==> src/rtl/grey_pkg.sv <==
// Gray-code helpers and step-command encoding shared by the counter files.
// Latency: pure combinational functions, no state.
// Backpressure: none; callers consume results in the same cycle.
package grey_pkg;

  // Widest counter supported; helpers work at this width and callers truncate.
  localparam int unsigned MAX_W = 32;

  // One decoded command per clock edge, already resolved by priority.
  typedef enum logic [2:0] {
    HOLD = 3'd0,
    UP   = 3'd1,
    DOWN = 3'd2,
    CLR  = 3'd3,
    LOAD = 3'd4
  } step_cmd_e;

  // Reflected binary to Gray: each Gray bit is the XOR of adjacent binary bits.
  function automatic logic [MAX_W-1:0] f_bin2gray(input logic [MAX_W-1:0] x);
    return x ^ (x >> 1);
  endfunction

  // Gray to binary: running XOR from the MSB down. Zero-extended inputs are
  // safe because leading zeros leave the running XOR untouched.
  function automatic logic [MAX_W-1:0] f_gray2bin(input logic [MAX_W-1:0] g);
    logic [MAX_W-1:0] b;
    b[MAX_W-1] = g[MAX_W-1];
    for (int i = MAX_W - 2; i >= 0; i--) begin
      b[i] = b[i+1] ^ g[i];
    end
    return b;
  endfunction

  // Resolve the raw control pins into one command: clr > load > single step.
  // inc and dec together cancel out and hold the count.
  function automatic step_cmd_e f_decode_cmd(input logic clr,
                                             input logic load,
                                             input logic inc,
                                             input logic dec);
    step_cmd_e cmd;
    cmd = HOLD;
    if (clr) begin
      cmd = CLR;
    end else if (load) begin
      cmd = LOAD;
    end else if (inc && !dec) begin
      cmd = UP;
    end else if (dec && !inc) begin
      cmd = DOWN;
    end
    return cmd;
  endfunction

endpackage

==> src/rtl/grey_rst_sync.sv <==
// Reset synchroniser: asserts asynchronously, releases on the clock.
// Latency: release appears on the 2nd rising clk edge after rst goes high.
// Backpressure: none; free-running two-flop chain.
module grey_rst_sync (
  input  logic clk,
  input  logic rst,
  output logic rst_sync_n
);

  logic meta_q;
  logic sync_q;

  // Two-flop chain: rst low clears both at once, a high rst walks a 1 through.
  always_ff @(posedge clk or negedge rst) begin
    if (!rst) begin
      meta_q <= 1'b0;
      sync_q <= 1'b0;
    end else begin
      meta_q <= 1'b1;
      sync_q <= meta_q;
    end
  end

  assign rst_sync_n = sync_q;

endmodule

==> src/rtl/grey_code_counter.sv <==
// Parametrised Gray counter with up/down, load, clear and wrap/saturate modes.
// Latency: 1 cycle from an accepted command to grey, grey_next, bin and flags.
// Backpressure: none; a command is acted on every clock edge out of reset.
module grey_code_counter
  import grey_pkg::*;
#(
  parameter int unsigned      WIDTH   = 6,
  parameter bit               WRAP    = 1'b1,
  parameter logic [WIDTH-1:0] RST_VAL = '0
) (
  input  logic             clk,
  input  logic             rst,
  input  logic             clr,
  input  logic             load,
  input  logic [WIDTH-1:0] load_grey,
  input  logic             inc,
  input  logic             dec,
  output logic [WIDTH-1:0] grey,
  output logic [WIDTH-1:0] grey_next,
  output logic [WIDTH-1:0] bin,
  output logic             at_max,
  output logic             at_min,
  output logic             wrapped
);

  localparam logic [WIDTH-1:0] MAX_CNT = {WIDTH{1'b1}};
  localparam logic [WIDTH-1:0] ONE     = WIDTH'(1);

  // Width-local views of the package helpers.
  function automatic logic [WIDTH-1:0] to_gray(input logic [WIDTH-1:0] x);
    return WIDTH'(f_bin2gray(MAX_W'(x)));
  endfunction

  function automatic logic [WIDTH-1:0] from_gray(input logic [WIDTH-1:0] g);
    return WIDTH'(f_gray2bin(MAX_W'(g)));
  endfunction

  // Count one step up under the wrap rule; saturating counters stick at max.
  function automatic logic [WIDTH-1:0] succ(input logic [WIDTH-1:0] x);
    logic [WIDTH-1:0] r;
    r = x + ONE;
    if (!WRAP && (x == MAX_CNT)) begin
      r = x;
    end
    return r;
  endfunction

  localparam logic [WIDTH-1:0] RST_GREY = to_gray(RST_VAL);
  localparam logic [WIDTH-1:0] RST_NEXT = to_gray(succ(RST_VAL));
  localparam logic             RST_MAX  = (RST_VAL == MAX_CNT);
  localparam logic             RST_MIN  = (RST_VAL == '0);

  logic             w_rst_n;
  step_cmd_e        cmd;
  logic [WIDTH-1:0] bin_q;
  logic [WIDTH-1:0] bin_nxt;
  logic             wrap_nxt;
  logic [WIDTH-1:0] grey_q;
  logic [WIDTH-1:0] grey_next_q;
  logic             at_max_q;
  logic             at_min_q;
  logic             wrapped_q;

  // The counter only runs once the released reset has been retimed to clk.
  grey_rst_sync u_rst_sync (
    .clk        (clk),
    .rst        (rst),
    .rst_sync_n (w_rst_n)
  );

  // Next binary count and wrap event for this edge.
  always_comb begin
    cmd      = f_decode_cmd(clr, load, inc, dec);
    bin_nxt  = bin_q;
    wrap_nxt = 1'b0;
    unique case (cmd)
      CLR: begin
        bin_nxt = RST_VAL;
      end
      LOAD: begin
        bin_nxt = from_gray(load_grey);
      end
      UP: begin
        if (bin_q == MAX_CNT) begin
          if (WRAP) begin
            bin_nxt  = '0;
            wrap_nxt = 1'b1;
          end
        end else begin
          bin_nxt = bin_q + ONE;
        end
      end
      DOWN: begin
        if (bin_q == '0) begin
          if (WRAP) begin
            bin_nxt  = MAX_CNT;
            wrap_nxt = 1'b1;
          end
        end else begin
          bin_nxt = bin_q - ONE;
        end
      end
      default: begin
        bin_nxt = bin_q;
      end
    endcase
  end

  // Every output is registered from the same next count so they move together
  // and nothing combinational reaches the cross-domain Gray bus.
  always_ff @(posedge clk or negedge w_rst_n) begin
    if (!w_rst_n) begin
      bin_q       <= RST_VAL;
      grey_q      <= RST_GREY;
      grey_next_q <= RST_NEXT;
      at_max_q    <= RST_MAX;
      at_min_q    <= RST_MIN;
      wrapped_q   <= 1'b0;
    end else begin
      bin_q       <= bin_nxt;
      grey_q      <= to_gray(bin_nxt);
      grey_next_q <= to_gray(succ(bin_nxt));
      at_max_q    <= (bin_nxt == MAX_CNT);
      at_min_q    <= (bin_nxt == '0);
      wrapped_q   <= wrap_nxt;
    end
  end

  assign grey      = grey_q;
  assign grey_next = grey_next_q;
  assign bin       = bin_q;
  assign at_max    = at_max_q;
  assign at_min    = at_min_q;
  assign wrapped   = wrapped_q;

endmodule

==> config.mk <==
export PLATFORM = asap7
export DESIGN_NAME = grey_code_counter
export DESIGN_NICKNAME = d
export VERILOG_FILES = /design/src/rtl/grey_pkg.sv /design/src/rtl/grey_rst_sync.sv /design/src/rtl/grey_code_counter.sv
export SDC_FILE = /design/constraint.sdc
export NUM_CORES = 1
export LEC_CHECK = 0
export BUFFER_PORTS_ARGS = -buffer_cell BUFx4_ASAP7_75t_R
export CORE_MARGIN = 1.2
export CORE_UTILIZATION = 35
export CORNER = TC
export CTS_BUF_LIST = BUFx8_ASAP7_75t_R
export DETAILED_ROUTE_END_ITERATION = 7
export HOLD_SLACK_MARGIN = 2.0
export SLEW_MARGIN = 40
export SYNTH_ARGS = -nofsm -noshare
export SYNTH_HDL_FRONTEND = slang
export SYNTH_SLANG_ARGS = --single-unit
==> constraint.sdc <==
# times in ps, capacitances in fF
create_clock -name clk -period 350 [get_ports clk]
set_clock_uncertainty 10 [all_clocks]
set_input_delay 70 -clock clk [delete_from_list [all_inputs] [get_ports clk]]
set_output_delay 70 -clock clk [all_outputs]
set_load 0.5 [all_outputs]
# After elaboration in Yosys (flattened, before gate mapping)
# Cells that the tools add are included.
[totals] elab_cells=40 ff_bits=23
[op_classes] n_eq_ne=6 addsub=3 bitwise_logic=7 reduce_logical=6 mux=10
[op_table] cell="$pmux 6 s4" n=1
[op_table] cell="$add 6x1->6 const B" n=2
[op_table] cell="$eq 6x6->1 const B" n=2
[op_table] cell="$logic_not 6->1" n=2
[op_table] cell="$mux 6" n=2
[op_table] cell="$xor 6x5->6" n=2
[op_table] cell="$eq 3x2->1 const B" n=2
[op_table] cell="$mux 3" n=2
[op_table] cell="$sub 6x1->6 const B" n=1
[op_table] cell="$xor 1x1->1" n=5
[op_table] cell="$mux 2" n=2
[op_table] cell="$eq 3x1->1 const B" n=1
[op_table] cell="$eq 3x3->1 const B" n=1
[op_table] cell="$logic_and 1x1->1" n=2
[op_table] cell="$logic_not 1->1" n=2
[op_table] cell="$mux 1" n=2
[op_table] cell="$pmux 1 s2" n=1

# Depth between registers and ports, before layout
# Gate-level depths: netlist (run 1).
[depth] word_depth=10 depth_mapped=9

# By module
# A second synthesis (run 1) with hierarchy kept.
[unflattened] hier_cells=143 hier_area_um2=20.325
[modules_own_cells] mod="grey_code_counter" area_each_um2=19.377 cells_per_inst=138 seq_area_each_um2=7.582 instances=1
[modules_own_cells] mod="grey_rst_sync" area_each_um2=0.948 cells_per_inst=5 seq_area_each_um2=0.758 instances=1

# Least setup slack after synthesis (run 1)
# Ideal clock, no wire load.
[synth_timing] path_kind="input to register" startpoint="in load_grey[4]" endpoint="reg grey_next_q[4], in the netlist grey_next[4]" cell_stages=7 t_arrival_ps=294.7 path_slack_ps=21.9 cell_sequence="XOR2x2 > XOR2x2 > AO32x1 > AO21x1 > AOI211x1 > OA31x2 > XNOR2x1"
[synth_via] elab_chain_cells=8
[synth_rtl] item="start: declaration" line_no="grey_code_counter.sv:15" source="input logic [WIDTH-1:0] load_grey,"
[synth_rtl] item="$xor 1x1->1 *" line_no="grey_pkg.sv:29" source="b[i] = b[i+1] ^ g[i];"
[synth_rtl] item="$xor 1x1->1 (4 in series)" line_no="grey_pkg.sv:29"
[synth_rtl] item="$pmux 6 s4 *" line_no="grey_code_counter.sv:76" source="unique case (cmd)"
[synth_rtl] item="$add 6x1->6 *" line_no="grey_code_counter.sv:41" source="r = x + ONE;"
[synth_rtl] item="$xor 6x5->6 *" line_no="grey_pkg.sv:20" source="return x ^ (x >> 1);"
[synth_rtl] item="end signal: assignment" line_no="grey_code_counter.sv:122" source="grey_next_q <= to_gray(succ(bin_nxt));"
[synth_rtl] item="end: declaration" line_no="grey_code_counter.sv:59" source="logic [WIDTH-1:0] grey_next_q;"
# Mark *: on every way between the ends. The rest lies on a longest branch, timed or not.

# Final worst setup path (run 1)
[layout_timing] startpoint="reg bin_q[1], in the netlist bin[1]" endpoint="reg at_min_q, in the netlist at_min"
[layout_via] elab_chain_cells=4 word_cells_on_any_way=8 classes_between="2 x add/sub; 1 x eq/ne; 3 x mux; 2 x reduce/logical"
[layout_rtl] item="start: declaration" line_no="grey_code_counter.sv:55" source="logic [WIDTH-1:0] bin_q;"
[layout_rtl] item="start signal: assignment" line_no="grey_code_counter.sv:120" source="bin_q <= bin_nxt;"
[layout_rtl] item="$sub 6x1->6 (tied with other cells)" line_no="grey_code_counter.sv:100" source="bin_nxt = bin_q - ONE;"
[layout_rtl] item="$mux 6, on equally long branches" line_no="grey_code_counter.sv:94, grey_code_counter.sv:84"
[layout_rtl] item="$pmux 6 s4 *" line_no="grey_code_counter.sv:76"
[layout_rtl] item="$logic_not 6->1 *" line_no="grey_code_counter.sv:124" source="at_min_q <= (bin_nxt == '0);"
[layout_rtl] item="end signal: assignment" line_no="grey_code_counter.sv:124"
[layout_rtl] item="end: declaration" line_no="grey_code_counter.sv:61" source="logic at_min_q;"
# Marked as above.

==> metrics.md, run 1 <==
| Metric | Value |
|---|---|
| Critical Path Max Stage Delay | 81 ps |
| Status | finished, final reports clean |
| RR Startpoint | bin[1] |
| CP bufs+invs | 3 |
| Max-cap violations | 0 |
| Crit path max-delay family | compound AO/OA/AOI/OAI gates |
| Area added between synthesis and finish | 31.6% |
| Sw Pwr | between 0.06 and 0.07 mW |
| Hold WC Path Type | in -> async |
| Pwr Density | roughly 9000 mW/mm2 |
| Drt total wl | 344 um |
| Filler instances | 288 |
| Post-DP HPWL | 297 um |
| Die Ht | 10.1 um |
| Fmax | 3090 MHz |
| Internal | 0.170 mW |
| CTS tree | built |
| Gate power share | 40.3% |
| DRT iter0 DRCs | 15 |
| Final Max Tran Viols | 0 |
| Flops & latches, synth | 22 |
| Hold WS | 8.47 ps |
| Fin nets | between 200 and 250 |
| PortBufs | 32 |
| Post-Syn Area | 20.7 um2 |
| Simple-Gate Fraction of Synth Area | 15.7% |
| Max VDD drop | 2040 uV |
| Netlist cell types | 37 |
| Post-layout minimum cycle time | between 300 and 400 ps |
| GR peak layer | M3 |
| Slew margin rel. | just under 80% |
| Vias in the first global route | around 1300 |
| Switching Share | 28.7% |
| Reg clk slew, reported paths | 15 ps |
| Final std cells w/o fill | 251 |
| Fin util | 49.1% |
| Number of core rows | 27 |
| Layout cell share with drive strength beyond 1 | 44.7% |
| Antenna Nets Post-Route | 0 |
| First-pass GRT wire length | slightly below 600 um |
| Async S/R FF share, synth | 100% |
| Mean Syn Cell Area | roughly 0.15 um2 |
| Length of routed wiring on M2 | 114 um |
| CP max FO | 6 |
| DR pass1 iterations | 2 |
| Clock group share of total power | between 20% and 30% |
| DRC viols | 0 |
| Number of cells after detailed placement | 245 |
| Compound-Gate Fraction of Synth Area | 14.2% |
| Die W | slightly above 10 um |
| CTS sink count | 22 |
| Worst EP arrival | ~340 ps |
| Clock Latency Late Sink | about 45 ps |
| Post-synthesis adder-cell area fraction | 0% |
| Core box area | roughly 56 um2 |
| M4 wire length | roughly 40 um |
| Startpoint Class | flip-flop |
| Largest net degree at the start of global routing | 21 |
| RSZ-0062 raised after global routing | no |
| CTS buffer count | 3 |
| Top_reg_cell synth | DFFASRHQNx1 |
| Clock buffer depth | 2 |
| Crit path max-delay cell type | DFFASRHQNx1 |
| Post-CTS setup buffers | 0 |
| Power Total | about 0.24 mW |
| Initial core utilization | 37.3% |
| Leakage power | 20.5 nW |
| Diodes inserted | 0 |
| Routed len/inst | 1.37 um |
| H-tree depth | 1 |
| Worst Tran Pin Value | 69.9 ps |
| GR Util M3 | 9.28% |
| Cells after synthesis | 138 |
| Full die area | 102 um2 |
| Post-synthesis xor/xnor area fraction | between 10% and 20% |
| Fin. Hold Viols | 0 |
| I/O Pins | 33 |
| Sequential share of power | 34.1% |
| Ys Warns | 1 |
| GR Layer Usage M4 | 1.65% |
| Hold Buf Count CTS | 0 |
| Crit path from | bin[1] |
| Sequence of cells on the critical path | BUFx3 -> INVx1 -> AND3x1 -> AO22x1 -> AO21x1 -> AOI211x1 -> BUFx3 -> AND4x2 |
| Seq/Total Area, Yosys | 40.3% |
| Total global-route track usage | 4.41% |
| Critical Path RT | 368 ps |
| M3 routed WL | roughly 170 um |
| Final period utilization | 92.4% |
| Clock root cell | BUFx8 |
| Final setup viols | 0 |
| Gr ovfl total | 0 |
| Critical path type | reg -> reg |
| GPL Wtd Cong | 0.479 |
| Main combinational cell family by area after synthesis | XOR/XNOR gates |
| Critical path capture point type | flip-flop |
| Most frequent CP cell | BUFx3 |
| Number of gates resized after CTS | 0 |
| GRT M2 Usage | 8.43% |
| Vias per inst | a little over 5 |
| Via count | 1294 |
## cell usage after synthesis (2+ instances only)
master / n / area [um2]
INVx1: 26 / 1.14
DFFASRHQNx1: 22 / 8.34
XNOR2x2: 12 / 1.92
XNOR2x1: 6 / 1.05
AND2x2: 5 / 0.437
AO21x1: 5 / 0.437
XOR2x2: 5 / 0.802
AND3x1: 4 / 0.350
INVx2: 4 / 0.233
NAND2x1: 4 / 0.350
NOR2x1: 4 / 0.350
OA21x2: 4 / 0.408
AO32x1: 3 / 0.350
BUFx6f: 3 / 0.437
OAI21x1: 3 / 0.350
AND2x4: 2 / 0.292
AND3x4: 2 / 0.408
AND4x1: 2 / 0.204
AO221x1: 2 / 0.292
BUFx3: 2 / 0.175
BUFx4f: 2 / 0.233
## metrics by stage
stage               setup TNS, ps  instance area [um2]  setup slack, ps
floorplan                       0                 21.7             21.9
global placement          -0.0837                 26.3          -0.0837
detailed placement         -0.376                 26.3           -0.376
CTS                             0                 27.0             25.1
global route                    0                 27.3             14.1
finish                          0                 27.3             26.6
## flip-flops by register name (all words and copies together) (netlist names)
register / count
grey: 5
grey_next: 6
u_rst_sync.rst_sync_n: 1
u_rst_sync.meta_q: 1
at_max: 1
bin: 6
wrapped: 1
at_min: 1
## final cells by class
cell class | count | area [um2] | share of cell area (%)
Tie cell | 23 | 1.01 | 3.69
Clock buffer | 4 | 0.700 | 2.57
Sequential cell | 22 | 8.34 | 30.6
Timing Repair Buffer | 41 | 4.23 | 15.5
Tap cell | 54 | 1.57 | 5.78
Inverter | 31 | 1.44 | 5.30
Multi-Input combinational cell | 76 | 9.96 | 36.5
## cells by family (layout without fill, tap and decap cells)
| family | count (synthesis) | in the layout |
|---|---|---|
| buffers and inverters | 39 | 76 |
| DFF | 22 | 22 |
| AOI/OAI and AO/OA | 24 | 24 |
| and+or+nand+nor | 29 | 29 |
| xor gates and xnor gates | 23 | 23 |
| other | 1 | 23 |
## routing by layer
| metal | up-vias | share of wire (%) |
|---|---|---|
| M7 | - | 0 |
| M6 | 0 | 0 |
| M5 | 0 | 4.4 |
| M4 | 15 | 12 |
| M3 | 76 | 51 |
| M2 | 683 | 33 |
| M1 | 520 | - |
## placed cells by master, fill, tap and decap left out, types with 5 or more instances in the layout
cell type and instances:
AO21x1 5, XNOR2x2 12, TIEHIx1 23, AND2x2 5
BUFx3 6, DFFASRHQNx1 22, XNOR2x1 6, XOR2x2 5
INVx1 26, BUFx4 32
## worst paths after layout
check	end	slack (ps)	depth (start not counted)
max	at_min	27	8
min	u_rst_sync.meta_q	8	1
max reg2reg	at_min	27	8
min reg2reg	u_rst_sync.rst_sync_n	37	1
max in group asynchronous	bin[5]	216	3
min in group clk	u_rst_sync.rst_sync_n	37	1
## power groups by stage
stage | Clock, mW | Combinational, mW | Sequential [mW]
after CTS | 0.0615 | 0.0964 | 0.0816
after global routing | 0.0638 | 0.102 | 0.0825
after global placement | 0 | 0.0951 | 0.0827
after floorplan | 0 | 0.0676 | 0.0801
after detailed placement | 0 | 0.0962 | 0.0828
final | 0.0612 | 0.0961 | 0.0815
Note: power is estimated with default switching activity, not from simulation.
==> run 2: changes to the inputs <==
==> constraint.sdc (replaced) <==
# times in ps, capacitances in fF
create_clock -name clk -period 350 [get_ports clk]
set_clock_uncertainty 10 [all_clocks]
set_input_delay 52.5 -clock clk [delete_from_list [all_inputs] [get_ports clk]]
set_output_delay 52.5 -clock clk [all_outputs]
set_load 0.5 [all_outputs]
==> metrics.md, run 2 (synthesis results as in run 1) <==
| Metric | Value |
|---|---|
| Status | finished, final reports clean |
| Slew margin rel. | 77.0% |
| Layout cell share with drive strength beyond 1 | 44.9% |
| Pwr Density | 8740 mW/mm2 |
| Vias per inst | just under 5 |
| GPL Wtd Cong | 0.481 |
| Antenna Nets Post-Route | 0 |
| Die Ht | 10.1 um |
| Hold WS | 6.13 ps |
| DRC viols | 0 |
| Routed len/inst | 1.37 um |
| Critical Path RT | 368 ps |
| Area added between synthesis and finish | 31.5% |
| H-tree depth | 1 |
| Fin. Hold Viols | 0 |
| Number of core rows | 27 |
| Full die area | 102 um2 |
| Fmax | around 3100 MHz |
| Worst EP arrival | 345 ps |
| Startpoint Class | flip-flop |
| Final Max Tran Viols | 0 |
| Clock Latency Late Sink | 45 ps |
| Initial core utilization | a little under two fifths |
| Vias in the first global route | 1311 |
| Hold Buf Count CTS | 1 |
| Total global-route track usage | about 4.5% |
| Core box area | 55.5 um2 |
| Post-CTS setup buffers | 0 |
| CP max FO | 7 |
| Max-cap violations | 0 |
| Final setup viols | 0 |
| Largest net degree at the start of global routing | 21 |
| Critical path type | reg -> reg |
| Die W | approximately 10 um |
| Post-layout minimum cycle time | 327 ps |
| Gr ovfl total | 0 |
| Number of gates resized after CTS | 0 |
| Drt total wl | 344 um |
| Fin nets | 211 |
| Leakage power | ~20 nW |
| Post-route setup TNS | 0 ps |
| PortBufs | 32 |
| Worst Tran Pin Value | 73.5 ps |
| DR pass1 iterations | 4 |
| Clock root cell | BUFx8 |
| Commonest non-fill, non-tap cell in the layout | BUFx4 |
| CTS buffer count | 3 |
| Max VDD drop | approximately 1800 uV |
| Final period utilization | about 93% |
| RSZ-0062 raised after global routing | no |
| Reg clk slew, reported paths | ~15 ps |
| DRT iter0 DRCs | 19 |
| CTS sink count | 22 |
| Hold WC Path Type | in -> async |
| I/O Pins | 33 |
| Leading cell types in the layout, fill and taps excluded | BUFx4 (32), INVx1 (26), TIEHIx1 (23) |
| Via count | 1250 |
| CTS tree | built |
| Post-DP HPWL | about 290 um |
| Clock buffer depth | 2 |
| First-pass GRT wire length | 595 um |
| Critical path capture point type | flip-flop |
| Diodes inserted | 0 |
==> run 2: stage by stage <==
stage / setup slack (ps) / std cells / util [%] / instance area (um2) / total power, mW
after floorplan: 37.3 / 160 / - / 21.7 / 0.148
after global placement: 17.6 / 245 / 47.2 / 26.2 / 0.177
after detailed placement: 14.6 / 245 / 47.2 / 26.2 / 0.178
after CTS: 22.7 / 250 / 48.6 / 27.0 / 0.240
after global routing: 12.4 / 252 / 49.1 / 27.2 / 0.249
final: 22.9 / 252 / 49.1 / 27.2 / 0.238
==> run 2: routing by layer <==
metal / vias up / wire length, um / share of wire, % / global-route usage [%]
M1: 522 / - / - / -
M2: 662 / 124 / 36 / 8.72
M3: 53 / 170 / 49 / 9.28
M4: 13 / 32 / 9.3 / 1.81
M5: 0 / 17 / 4.9 / 2.34
M6: 0 / 0 / 0 / 0
M7: - / 0 / 0 / 0
==> run 2: final cells by class <==
type | count | area [um2]
tie | 23 | 1.01
inverter | 31 | 1.44
fill | 290 | 28.3
clock buffer | 4 | 0.700
timing repair buffer | 42 | 4.21
tap | 54 | 1.57
sequential | 22 | 8.34
multi-input combinational | 76 | 9.96
==> run 2: worst max-delay path, cell delays in order (launching register included) <==
cell and delay [ps]:
DFFASRHQNx1 86, OR4x2 58, NOR2x1 17, XNOR2x2 37
AO221x1 38, BUFx3 30, XNOR2x2 30
==> run 2: power breakdown <==
group          total [mW]  switching (mW)  internal, mW
clock              0.0612          0.0225        0.0387
combinational      0.0952          0.0386        0.0566
sequential         0.0816         0.00717        0.0744
total               0.238          0.0682         0.170
==> run 2: worst paths after layout <==
path	startpoint	to	slack [ps]	cells past startpoint
worst min register to register	u_rst_sync.meta_q	u_rst_sync.rst_sync_n	37	1
min in group clk	u_rst_sync.meta_q	u_rst_sync.rst_sync_n	37	1
max in group asynchronous	u_rst_sync.rst_sync_n	grey_next[0]	230	2
worst min-delay path	rst	u_rst_sync.meta_q	6	2
worst max register to register	bin[0]	grey[4]	23	6
worst max-delay path	bin[0]	grey[4]	23	6
